`src/rtl/ram_arbiter_pkg.sv`:
```
// Shared types and constants for the instruction/data RAM arbiter.
// Holds the arbiter FSM encoding, wait-counter width and the reset NOP word.
// Imported by ram_arbiter and ram_arb_ibuf.
package ram_arbiter_pkg;

    localparam int          CNT_W    = 3;
    localparam logic [15:0] NOP_INST = 16'h0800;

    typedef enum logic [2:0] {
        ARB_IDLE   = 3'd0,
        ARB_ACC_IF = 3'd1,
        ARB_ACC_RD = 3'd2,
        ARB_ACC_WR = 3'd3,
        ARB_DONE   = 3'd4
    } arb_state_e;

endpackage

```
`src/rtl/ram_arb_ibuf.sv`:
```
// One-entry instruction fetch buffer (tag = pc, data, valid) with hit compare.
// Lookup is combinational; fill and invalidate take effect on the next cycle.
// No backpressure: the arbiter decides when to fill, invalidate or use a hit.
module ram_arb_ibuf
    import ram_arbiter_pkg::*;
#(
    parameter int ADDR_W = 16,
    parameter int DATA_W = 16
) (
    input  logic              clk_i,
    input  logic              rst_i,
    input  logic [ADDR_W-1:0] lookup_pc_i,
    output logic              hit_o,
    output logic [DATA_W-1:0] data_o,
    input  logic              fill_i,
    input  logic [ADDR_W-1:0] fill_tag_i,
    input  logic [DATA_W-1:0] fill_data_i,
    input  logic              inval_i,
    input  logic [ADDR_W-1:0] inval_addr_i
);

    logic              valid_q, valid_d;
    logic [ADDR_W-1:0] tag_q, tag_d;
    logic [DATA_W-1:0] data_q, data_d;

    // Refill on every RAM fetch; a store that hits the tag kills the entry.
    always_comb begin
        valid_d = valid_q;
        tag_d   = tag_q;
        data_d  = data_q;
        if (fill_i) begin
            valid_d = 1'b1;
            tag_d   = fill_tag_i;
            data_d  = fill_data_i;
        end else if (inval_i && (inval_addr_i == tag_q)) begin
            valid_d = 1'b0;
        end
    end

    // Buffer state registers.
    always_ff @(posedge clk_i) begin
        if (rst_i) begin
            valid_q <= 1'b0;
            tag_q   <= '0;
            data_q  <= '0;
        end else begin
            valid_q <= valid_d;
            tag_q   <= tag_d;
            data_q  <= data_d;
        end
    end

    assign hit_o  = valid_q && (tag_q == lookup_pc_i);
    assign data_o = data_q;

endmodule

```
`src/rtl/ram_arbiter.sv`:
```
// Shares one single-port RAM between IF fetches and MEM loads/stores, MEM first.
// Latency: accept n, access n+1..n+1+WAIT_CYCLES, done pulse n+2+WAIT_CYCLES.
// Losing/waiting requester is stalled; RAM_ARB_IBUF_EN adds a one-entry fetch buffer.
module ram_arbiter
    import ram_arbiter_pkg::*;
#(
    parameter int WAIT_CYCLES = 1,
    parameter int ADDR_W      = 16,
    parameter int DATA_W      = 16
) (
    input  logic              clk_i,
    input  logic              rst_i,
    input  logic              if_req_i,
    input  logic [ADDR_W-1:0] if_pc_i,
    output logic [DATA_W-1:0] if_inst_o,
    output logic              if_done_o,
    output logic              if_stall_o,
    input  logic              mem_rd_i,
    input  logic              mem_wr_i,
    input  logic [ADDR_W-1:0] mem_addr_i,
    input  logic [DATA_W-1:0] mem_wdata_i,
    output logic [DATA_W-1:0] mem_rdata_o,
    output logic              mem_done_o,
    output logic              mem_stall_o,
    output logic [ADDR_W-1:0] ram_addr_o,
    output logic [DATA_W-1:0] ram_wdata_o,
    input  logic [DATA_W-1:0] ram_rdata_i,
    output logic              ram_oe_o,
    output logic              ram_we_o
);

    localparam logic [CNT_W-1:0] WAIT_CNT = CNT_W'(WAIT_CYCLES);

    arb_state_e        state_q, state_d;
    logic [CNT_W-1:0]  cnt_q, cnt_d;
    logic [ADDR_W-1:0] addr_q, addr_d;
    logic [DATA_W-1:0] wdata_q, wdata_d;
    logic [DATA_W-1:0] if_inst_q, if_inst_d;
    logic [DATA_W-1:0] mem_rdata_q, mem_rdata_d;
    logic              src_if_q, src_if_d;
    logic              buf_hit;
    logic [DATA_W-1:0] buf_data;

`ifdef RAM_ARB_IBUF_EN
    ram_arb_ibuf #(
        .ADDR_W (ADDR_W),
        .DATA_W (DATA_W)
    ) u_ibuf (
        .clk_i        (clk_i),
        .rst_i        (rst_i),
        .lookup_pc_i  (if_pc_i),
        .hit_o        (buf_hit),
        .data_o       (buf_data),
        .fill_i       ((state_q == ARB_ACC_IF) && (cnt_q == '0)),
        .fill_tag_i   (addr_q),
        .fill_data_i  (ram_rdata_i),
        .inval_i      ((state_q == ARB_IDLE) && mem_wr_i),
        .inval_addr_i (mem_addr_i)
    );
`else
    assign buf_hit  = 1'b0;
    assign buf_data = '0;
`endif

    // State register; reset drops any in-flight access.
    always_ff @(posedge clk_i) begin
        if (rst_i) state_q <= ARB_IDLE;
        else       state_q <= state_d;
    end

    // Next state plus latched bus/data values; MEM beats IF, DONE is a turnaround.
    always_comb begin
        state_d     = state_q;
        cnt_d       = cnt_q;
        addr_d      = addr_q;
        wdata_d     = wdata_q;
        if_inst_d   = if_inst_q;
        mem_rdata_d = mem_rdata_q;
        src_if_d    = src_if_q;
        case (state_q)
            ARB_IDLE: begin
                if (mem_rd_i || mem_wr_i) begin
                    state_d  = mem_wr_i ? ARB_ACC_WR : ARB_ACC_RD;
                    addr_d   = mem_addr_i;
                    wdata_d  = mem_wdata_i;
                    cnt_d    = WAIT_CNT;
                    src_if_d = 1'b0;
                end else if (if_req_i) begin
                    src_if_d = 1'b1;
                    if (buf_hit) begin
                        state_d   = ARB_DONE;
                        if_inst_d = buf_data;
                    end else begin
                        state_d = ARB_ACC_IF;
                        addr_d  = if_pc_i;
                        cnt_d   = WAIT_CNT;
                    end
                end
            end
            ARB_ACC_IF, ARB_ACC_RD, ARB_ACC_WR: begin
                if (cnt_q == '0) begin
                    state_d = ARB_DONE;
                    if (state_q == ARB_ACC_IF) if_inst_d   = ram_rdata_i;
                    if (state_q == ARB_ACC_RD) mem_rdata_d = ram_rdata_i;
                end else begin
                    cnt_d = cnt_q - 1'b1;
                end
            end
            default: state_d = ARB_IDLE;
        endcase
    end

    // Datapath registers: bus address/data, wait counter, returned data.
    always_ff @(posedge clk_i) begin
        if (rst_i) begin
            cnt_q       <= '0;
            addr_q      <= '0;
            wdata_q     <= '0;
            if_inst_q   <= DATA_W'(NOP_INST);
            mem_rdata_q <= '0;
            src_if_q    <= 1'b0;
        end else begin
            cnt_q       <= cnt_d;
            addr_q      <= addr_d;
            wdata_q     <= wdata_d;
            if_inst_q   <= if_inst_d;
            mem_rdata_q <= mem_rdata_d;
            src_if_q    <= src_if_d;
        end
    end

    // Strobes from state: OE on every read cycle, WE skips the first write cycle.
    always_comb begin
        ram_oe_o   = (state_q == ARB_ACC_IF) || (state_q == ARB_ACC_RD);
        ram_we_o   = (state_q == ARB_ACC_WR) && ((WAIT_CNT == '0) || (cnt_q != WAIT_CNT));
        if_done_o  = (state_q == ARB_DONE) && src_if_q;
        mem_done_o = (state_q == ARB_DONE) && !src_if_q;
    end

    assign if_stall_o  = if_req_i && !if_done_o;
    assign mem_stall_o = (mem_rd_i || mem_wr_i) && !mem_done_o;
    assign ram_addr_o  = addr_q;
    assign ram_wdata_o = wdata_q;
    assign if_inst_o   = if_inst_q;
    assign mem_rdata_o = mem_rdata_q;

endmodule

```
`config.mk`:
```
export PLATFORM = ihp-sg13g2
export DESIGN_NAME = ram_arbiter
export DESIGN_NICKNAME = d
export VERILOG_FILES = /design/src/rtl/ram_arbiter_pkg.sv /design/src/rtl/ram_arb_ibuf.sv /design/src/rtl/ram_arbiter.sv
export SDC_FILE = /design/constraint.sdc
export NUM_CORES = 1
export LEC_CHECK = 0
export BUFFER_PORTS_ARGS = -buffer_cell sg13g2_buf_2
export CAP_MARGIN = 20
export CORE_AREA = 20 20 147 112
export CTS_BUF_LIST = sg13g2_buf_8
export DETAILED_ROUTE_END_ITERATION = 10
export DIE_AREA = 0 0 167 132
export GPL_TIMING_DRIVEN = 0
export PLACE_DENSITY = 0.92
export SYNTH_ARGS = -nofsm -noshare
export SYNTH_HDL_FRONTEND = slang
export SYNTH_SLANG_ARGS = --single-unit
```
`constraint.sdc`:
```
create_clock -name clk_i -period 2.9 [get_ports clk_i]
set_input_delay 0.29 -clock clk_i [delete_from_list [all_inputs] [get_ports clk_i]]
set_output_delay 0.29 -clock clk_i [all_outputs]
set_load 0.005 [all_outputs]
```
==> impl_metrics.yaml, run 1 <==
pwr:
  power_density_nw_per_um2: 337
  clkPwrFrac_pct: 25.0
  combPwrFrac_pct: 19.2
  sw_frac_of_total_pct: 22.2
  power.switching_uw: 628
  internal-power_mw: 2.20
  leakage_nw: 218
  seqPwrFrac_pct: 55.8
  ir_drop_v: 0.0151
sta:
  tightest_slew_ns: 0.425
  hold_viol: 0
  rsz0062_at_grt: "no"
  drv_fanout: 1
  setup_tns_ns: 0
  maxSlewViolCount: 0
  post-route-period-util_pct: 58.2
  clock_skew_ns: 0.00340
  setup-violations-final: 0
  max_freq_mhz: 592
  relSlewSlack_pct: 83.0
  min_period_ns: 1.69
routing:
  vias_per_cell: 5.02
  dr.pass1.iters: 4
  drtIter0Drc: 119
  wl_per_cell_um: 24.5
  vias: 3025
  wl_metal3_um: 7000
  metal2_length_um: 7380
  wl_metal4_um: 404
  drc_errors: 0
  highest_layer: "Metal4"
  routed_wl_um: 14800
  antenna_left: 0
logic_synthesis:
  syn_inst: 351
  ys_seq_area_share_pct: 57.4
  ys_ff_latch: 71
  yosysMostFrequentCell: "nand2_1"
  synthTopCellsByArea: "dfrbpq_1 57%, nand2_1 11%, a21oi_1 6.0%"
  yosys-top-cells-count: "88 x nand2_1, 71 x dfrbpq_1, 40 x a21oi_1"
  synth_top_area_share_pct: 57.4
  yosysTopAreaCell: "dfrbpq_1"
  synth.avg_cell_area_um2: 17.2
  yosys_warnings: 1
  netlist-cell-type-count: 28
  syn_area_um2: 6050
  synthFlopType: "dfrbpq_1"
cts:
  htreeDepth: 4
  root_buffer: "buf_8"
  cts_buffer_depth: 2
  hold_buffers: 0
  cts_resized: 0
  cts.sinks: 71
  clk_pin_slew_ns: 0.03
  clk_latency_ns: 0.22
  numCtsBuffers: 17
  cts_tree: "built"
  postCtsSetupBuffers: 0
worst_hold_path:
  min_path_cells: 3
  worstHoldPathType: "in2reg"
setup_path:
  arrival_ns: 1.40
  startpoint: "mem_wr_i"
  setup.worst_path.start_class: "input port"
  rr_worst_depth: 7
  cp-endpoint: "mem_stall_o"
  end_kind: "output port"
  crit-reg2reg-launch: "state_q[2]$_SDFFE_PP0P_"
  cp.required_ns: 2.61
  crit_type: "in2out"
  worst-r2r-setup-slack_ns: 1.35
  crit_fanout: 8
  reg2reg_to: "if_inst_o[1]$_SDFFE_PP0P_"
floorplanning:
  dieArea_um2: 22000
  io_pins: 139
  core_um2: 11000
  nWellTaps: 0
  fp.dieW_um: 167
  initial_core_util_pct: 55.0
  die_h_um: 132
  row_count: 23
cells_and_area:
  multiInputGateArea_um2: 2340
  post-route-cell-area_um2: 8390
  fillCellCount: 494
  syn_to_final_growth_pct: 38.6
  antenna_cells: 0
  drive_gt1_share_pct: 30.8
  layout.nets: 665
  ff_latch_area_um2: 3480
placed_design:
  hpwl_um: 12400
  port_buffers: 137
  gp_congestion: 0.595
  place_area_um2: 7940
grt:
  grt-ovfl-total: 0
  grt_use_total_pct: 9.21
  grt_pass1_vias: 3234
  grt_pass1_wl_um: 22900
  grt_max_degree: 17
  antenna_found_initial: 0
run_status:
  outcome: "finished, violations left"
  violations: "max-fanout violations"
job:
  maxCapViolCount: 0
## how the worst min path moves through the flow
stage | endpoint | startpoint
3_3_place_gp | mem_rdata_o[6]$_SDFFE_PP0P_ | mem_rdata_o[6]$_SDFFE_PP0P_
5_1_grt | ram_wdata_o[10]$_SDFFE_PP0P_ | mem_wdata_i[10]
3_5_place_dp | mem_rdata_o[15]$_SDFFE_PP0P_ | mem_rdata_o[15]$_SDFFE_PP0P_
4_1_cts | ram_wdata_o[10]$_SDFFE_PP0P_ | mem_wdata_i[10]
6_report | if_inst_o[10]$_SDFFE_PP0P_ | ram_rdata_i[10]
2_1_floorplan | src_if_q$_SDFFE_PP0P_ | src_if_q$_SDFFE_PP0P_
## routing by layer
metal / global-route usage (%) / vias up
Metal5: 0 / -
Metal2: 21.8 / 1321
Metal4: 0.247 / 0
Metal1: - / 1637
Metal3: 15.6 / 67
## stage by stage
step / power, mW / hold slack (ns) / instances / util, % / worst slack, ns
after detailed placement: 2.13 / 0.291 / 577 / 72.1 / 1.18
after CTS: 2.84 / 0.225 / 603 / 76.2 / 1.19
after global routing: 2.95 / 0.216 / 603 / 76.2 / 1.09
after global placement: 2.08 / 0.285 / 558 / 70.8 / 1.53
final: 2.83 / 0.237 / 603 / 76.2 / 1.21
after floorplan: 1.87 / 0.274 / 421 / - / 1.77
## area by class of cell
| type | instances | area share, % |
|---|---|---|
| buffer | 25 | 2.57 |
| clock buffer | 17 | 4.78 |
| clock inverter | 9 | 0.584 |
| inverter | 3 | 0.195 |
| multi-input combinational | 251 | 27.8 |
| sequential | 71 | 41.4 |
| tie | 71 | 6.14 |
| timing repair buffer | 156 | 16.5 |
## worst max-delay path: stages
cell     delay (ns)
buf_2          0.06
or2_1          0.07
buf_2          0.08
buf_1          0.20
buf_1          0.19
buf_1          0.25
nor2b_1        0.16
buf_2          0.09
## cell usage in the layout, fill, tap and decap left out, types with 2 or more instances in the layout
cell type	n
buf_2	143
nand2_1	88
dfrbpq_1	71
tiehi	71
a21oi_1	40
nor2_1	37
buf_1	36
nor3_1	24
buf_8	18
mux2_1	16
inv_1	12
nand2_2	10
a21oi_2	10
nor2b_1	4
nand2b_1	4
nor4_1	3
or2_1	2
or3_1	2
nand3b_1	2
nor3_2	2
## logic make-up after synthesis
group                     synth area share (%)
buffers and inverters                     3.84
DFF                                       57.4
and+or+nand+nor                           24.7
AOI/OAI and AO/OA                         8.57
other                                    0.120
xor gates and xnor gates                 0.240
muxes                                     5.12
## flip-flops by register name, indices dropped and copies added, names as in the netlist
signal	flops
ram_wdata_o	16
mem_rdata_o	16
src_if_q	1
ram_addr_o	16
state_q	3
cnt_q	3
if_inst_o	16
## power groups by stage
stage	clock (mW)	sequential, mW	combinational (mW)
6_report	0.708	1.58	0.543
5_1_grt	0.756	1.59	0.608
4_1_cts	0.715	1.58	0.547
3_5_place_dp	0	1.59	0.543
3_3_place_gp	0	1.58	0.500
2_1_floorplan	0	1.58	0.290
Power figures use the tool's default switching activity.
==> inputs of run 2 (changes only) <==
- CORE_AREA: 20 20 147 112 -> 20 20 159 120
- DIE_AREA: 0 0 167 132 -> 0 0 179 140
- PLACE_DENSITY: 0.92 -> 0.82
- clock period: 2.9 -> 1.36 ns (I/O delays scaled with it)
==> impl_metrics.yaml, run 2 (synthesis results as in run 1) <==
run_status:
  outcome: "finished, violations left"
  violations: "max-fanout violations"
floorplanning:
  die_h_um: 140
  initial_core_util_pct: 46.2
  row_count: 25
  fp.dieW_um: 179
  core_um2: 13100
  nWellTaps: 0
  io_pins: 139
  dieArea_um2: 25100
placed_design:
  port_buffers: 137
  gp_congestion: 0.550
  dp_cells: 577
  place_area_um2: 7940
  hpwl_um: 12300
pwr:
  leakage_nw: 337
  internal-power_mw: 4.73
  power_density_nw_per_um2: 721
  clkPwrFrac_pct: 24.9
  ir_drop_v: 0.00921
  sw_frac_of_total_pct: 22.4
  combPwrFrac_pct: 19.9
  power.switching_mw: 1.37
  seqPwrFrac_pct: 55.2
cts:
  htreeDepth: 4
  clk_pin_slew_ns: 0.03
  hold_buffers: 0
  cts_buffer_depth: 2
  cts_tree: "built"
  clk_latency_ns: 0.23
  root_buffer: "buf_8"
  cts.sinks: 71
  numCtsBuffers: 17
setup_path:
  arrival_ns: 1.40
  crit_type: "reg2reg"
  setup.worst_path.start_class: "flop"
  end_kind: "flop"
  cp.required_ns: 1.46
  crit_fanout: 8
grt:
  grt_use_total_pct: 8.18
  grt-ovfl-total: 0
  grt_max_degree: 17
  grt_pass1_wl_um: 22700
  antenna_found_initial: 0
  grt_pass1_vias: 3302
routing:
  drc_errors: 0
  drtIter0Drc: 119
  dr.pass1.iters: 4
  vias: 3097
  metal2_length_um: 8060
  antenna_left: 0
  wl_per_cell_um: 24.9
  wl_metal3_um: 6880
  vias_per_cell: 5.11
  wl_metal4_um: 171
  routed_wl_um: 15100
worst_hold_path:
  worstHoldPathType: "in2reg"
cells_and_area:
  final_cell_count_no_fill: 606
  multiInputGateArea_um2: 2350
  ff_latch_area_um2: 3480
  drive_gt1_share_pct: 33.3
  antenna_cells: 0
  layout_commonest_cell: "buf_2"
  syn_to_final_growth_pct: 39.7
  fillCellCount: 698
  post-route-cell-area_um2: 8460
  layout.nets: 668
  mostFrequentLayoutCells: "153 x buf_2, 87 x nand2_1, 71 x tiehi"
sta:
  clock_skew_ns: 0.00803
  setup-violations-final: 0
  tightest_slew_ns: 0.255
  min_period_ns: 1.30
  maxSlewViolCount: 0
  hold_viol: 0
  relSlewSlack_pct: 89.8
  post-route-period-util_pct: 95.5
  drv_fanout: 1
  setup_tns_ns: 0
  max_freq_mhz: 770
job:
  maxCapViolCount: 0
## run 2: cell count changes in the layout (fill, tap and decap cells not counted), moves of 2 or more
cell and change:
dfrbpq_2 +2, buf_1 -8, dfrbpq_1 -2, buf_2 +10
## run 2: metal layers
metal   GRT usage (%)  vias to the layer above  part of all wire [%]
Metal1              -                     1645                     -
Metal2           19.8                     1419                    53
Metal3           13.6                       33                    46
Metal4              0                        0                   1.1
Metal5              0                        -                     0
## run 2: power groups by stage
| stage | clock, mW | combinational [mW] | sequential (mW) |
|---|---|---|---|
| floorplan | 0 | 0.618 | 3.37 |
| global placement | 0 | 1.09 | 3.37 |
| detailed placement | 0 | 1.16 | 3.39 |
| CTS | 1.54 | 1.19 | 3.37 |
| global route | 1.64 | 1.34 | 3.39 |
| finish | 1.52 | 1.21 | 3.37 |
## run 2: cell type report
cell class | count | area share (%)
tie | 71 | 6.09
sequential | 71 | 41.2
multi-input combinational | 251 | 27.8
timing repair buffer | 159 | 16.9
clock inverter | 9 | 0.579
clock buffer | 17 | 4.74
buffer | 25 | 2.57
inverter | 3 | 0.193
## run 2: metrics by stage
| step | total power [mW] | utilization (%) | setup slack [ns] | hold slack, ns |
|---|---|---|---|---|
| finish | 6.10 | 64.5 | 0.0613 | 0.0787 |
| global route | 6.37 | 64.5 | -0.00287 | 0.0556 |
| CTS | 6.10 | 64.2 | 0.0245 | 0.0685 |
| detailed placement | 4.56 | 60.6 | -0.168 | 0.288 |
| global placement | 4.46 | 59.5 | 0.138 | 0.285 |
| floorplan | 3.99 | - | 0.251 | 0.235 |
## run 2: critical path, stage by stage, from the launching register on
cell and delay, ns:
dfrbpq_1 0.21, buf_2 0.11, buf_2 0.12, nor2b_1 0.07, nand3b_1 0.05, buf_1 0.15, buf_1 0.13, buf_2 0.15
nand2_1 0.10, a21oi_2 0.09
## run 2: timing repair
action | in CTS | in global routing
resized for setup | 5 | 12
setup buffers | 2 | 1
endpoints found under the setup margin | 17 | 33
pin swaps | 2 | 2
## run 2: path summary, 6_finish.rpt
check / start / to / slack (ns) / depth (start not counted)
worst min register to register: mem_rdata_o[12]$_SDFFE_PP0P_ / mem_rdata_o[12]$_SDFFE_PP0P_ / 0.30 / 2
worst max-delay path: state_q[2]$_SDFFE_PP0P_ / if_inst_o[15]$_SDFFE_PP0P_ / 0.06 / 9
worst max register to register: state_q[2]$_SDFFE_PP0P_ / if_inst_o[15]$_SDFFE_PP0P_ / 0.06 / 9
worst min-delay path: mem_wdata_i[13] / ram_wdata_o[13]$_SDFFE_PP0P_ / 0.08 / 3
==> inputs of run 3 (changes only) <==
- CORE_AREA: 20 20 159 120 -> 20 20 136 139
- DIE_AREA: 0 0 179 140 -> 0 0 156 159
- PLACE_DENSITY: 0.82 -> 0.75
==> impl_metrics.yaml, run 3 (synthesis results as in run 1) <==
run_status:
  outcome: "finished, violations left"
  violations: "max-fanout violations"
routing:
  wl_metal4_um: 200
  vias_per_cell: 5.00
  wl_per_cell_um: 24.0
  routed_wl_um: 14700
  drtIter0Drc: 152
  dr.pass1.iters: 4
  wl_metal3_um: 6420
  metal2_length_um: 8040
  antenna_left: 0
  vias: 3065
  drc_errors: 0
cts:
  clk_pin_slew_ns: 0.03
  cts_buffer_depth: 2
  numCtsBuffers: 17
  clk_latency_ns: 0.22
  htreeDepth: 4
  root_buffer: "buf_8"
  cts.sinks: 71
  cts_tree: "built"
sta:
  rsz0062_at_grt: "no"
  min_period_ns: 1.29
  setup_ws_ns: 0.0749
  post-route-period-util_pct: 94.5
  maxSlewViolCount: 0
  hold_viol: 0
  clock_skew_ns: 0.00279
  max_freq_mhz: 778
  setup_tns_ns: 0
  setup-violations-final: 0
  holdWs_ns: 0.0808
  relSlewSlack_pct: 89.9
  drv_fanout: 1
  tightest_slew_ns: 0.253
floorplanning:
  initial_core_util_pct: 46.2
  die_h_um: 159
  nWellTaps: 0
  io_pins: 139
  dieArea_um2: 24800
  fp.dieW_um: 156
  row_count: 30
  core_um2: 13100
pwr:
  power_mw: 6.06
  ir_drop_v: 0.0136
  leakage_nw: 335
  power_density_nw_per_um2: 714
grt:
  grt_pass1_wl_um: 22100
  grt_use_total_pct: 8.08
  antenna_found_initial: 0
  grt-ovfl-total: 0
  grt_pass1_vias: 3248
  grt_max_degree: 17
cells_and_area:
  utilization_pct: 64.7
  multiInputGateArea_um2: 2350
  syn_to_final_growth_pct: 40.2
  mostFrequentLayoutCells: "149 x buf_2, 87 x nand2_1, 71 x tiehi"
  fillCellCount: 692
  layout_commonest_cell: "buf_2"
  layout.nets: 675
  drive_gt1_share_pct: 32.0
  antenna_cells: 0
  ff_latch_area_um2: 3480
setup_path:
  crit_fanout: 6
  crit_type: "reg2reg"
  setup.worst_path.start_class: "flop"
  arrival_ns: 1.39
  end_kind: "flop"
  worst-r2r-setup-slack_ns: 0.07
  cp.required_ns: 1.47
worst_hold_path:
  worstHoldPathType: "in2reg"
placed_design:
  hpwl_um: 12000
  port_buffers: 137
  dp_slack_ns: -0.194
  gp_congestion: 0.576
job:
  maxCapViolCount: 0
## run 3: changes by cell type in the layout (fill, tap and decap cells not counted)
cell	delta
nor2b_2	-1
buf_2	-4
buf_4	-1
nor2b_1	+1
buf_1	+12
## run 3: where the power goes
part / switching, mW / total, mW / internal, mW
Clock: 0.570 / 1.50 / 0.927
Combinational: 0.649 / 1.20 / 0.549
Sequential: 0.115 / 3.37 / 3.25
Total: 1.33 / 6.06 / 4.73
## run 3: worst paths after layout
check / from / to / cells past startpoint
setup / recovery: cnt_q[1]$_SDFFE_PP0P_ / if_inst_o[11]$_SDFFE_PP1P_ / 6
hold / removal: mem_wdata_i[8] / ram_wdata_o[8]$_SDFFE_PP0P_ / 3
setup reg to reg: cnt_q[1]$_SDFFE_PP0P_ / if_inst_o[11]$_SDFFE_PP1P_ / 6
hold reg to reg: ram_wdata_o[5]$_SDFFE_PP0P_ / ram_wdata_o[5]$_SDFFE_PP0P_ / 2
## run 3: stage by stage
stage	instances	cell area, um^2
2_1_floorplan	421	6560
3_3_place_gp	558	7810
3_5_place_dp	577	7940
4_1_cts	605	8410
5_1_grt	613	8490
6_report	613	8490
## run 3: metal layers
metal   vias up  track usage [%]  share of wire [%]
Metal5        -                0               0.22
Metal4        6                0                1.4
Metal3       60             12.6                 44
Metal2     1337             20.5                 55
Metal1     1662                -                  -
## run 3: worst max-delay path, cell delays in order, from the launching register on
cell and delay, ns:
dfrbpq_1 0.22, or3_1 0.16, buf_4 0.09, nor4_2 0.19, buf_1 0.20, mux2_2 0.21, or2_1 0.10
## run 3: area by class of cell
class | count | share of cell area (%)
Inverter | 3 | 0.192
Multi-Input combinational cell | 251 | 27.6
Clock buffer | 17 | 4.72
Tie cell | 71 | 6.07
Sequential cell | 71 | 41.0
Buffer | 25 | 2.54
Timing Repair Buffer | 166 | 17.2
Clock inverter | 9 | 0.577
## run 3: what timing repair did
item / in CTS / in global routing
hold endpoints to repair: 0 / 0
resized for setup: 2 / 8
hold buffers: 0 / 0
pin swaps: 2 / 1
setup buffers: 2 / 8
endpoints found under the setup margin: 16 / 33
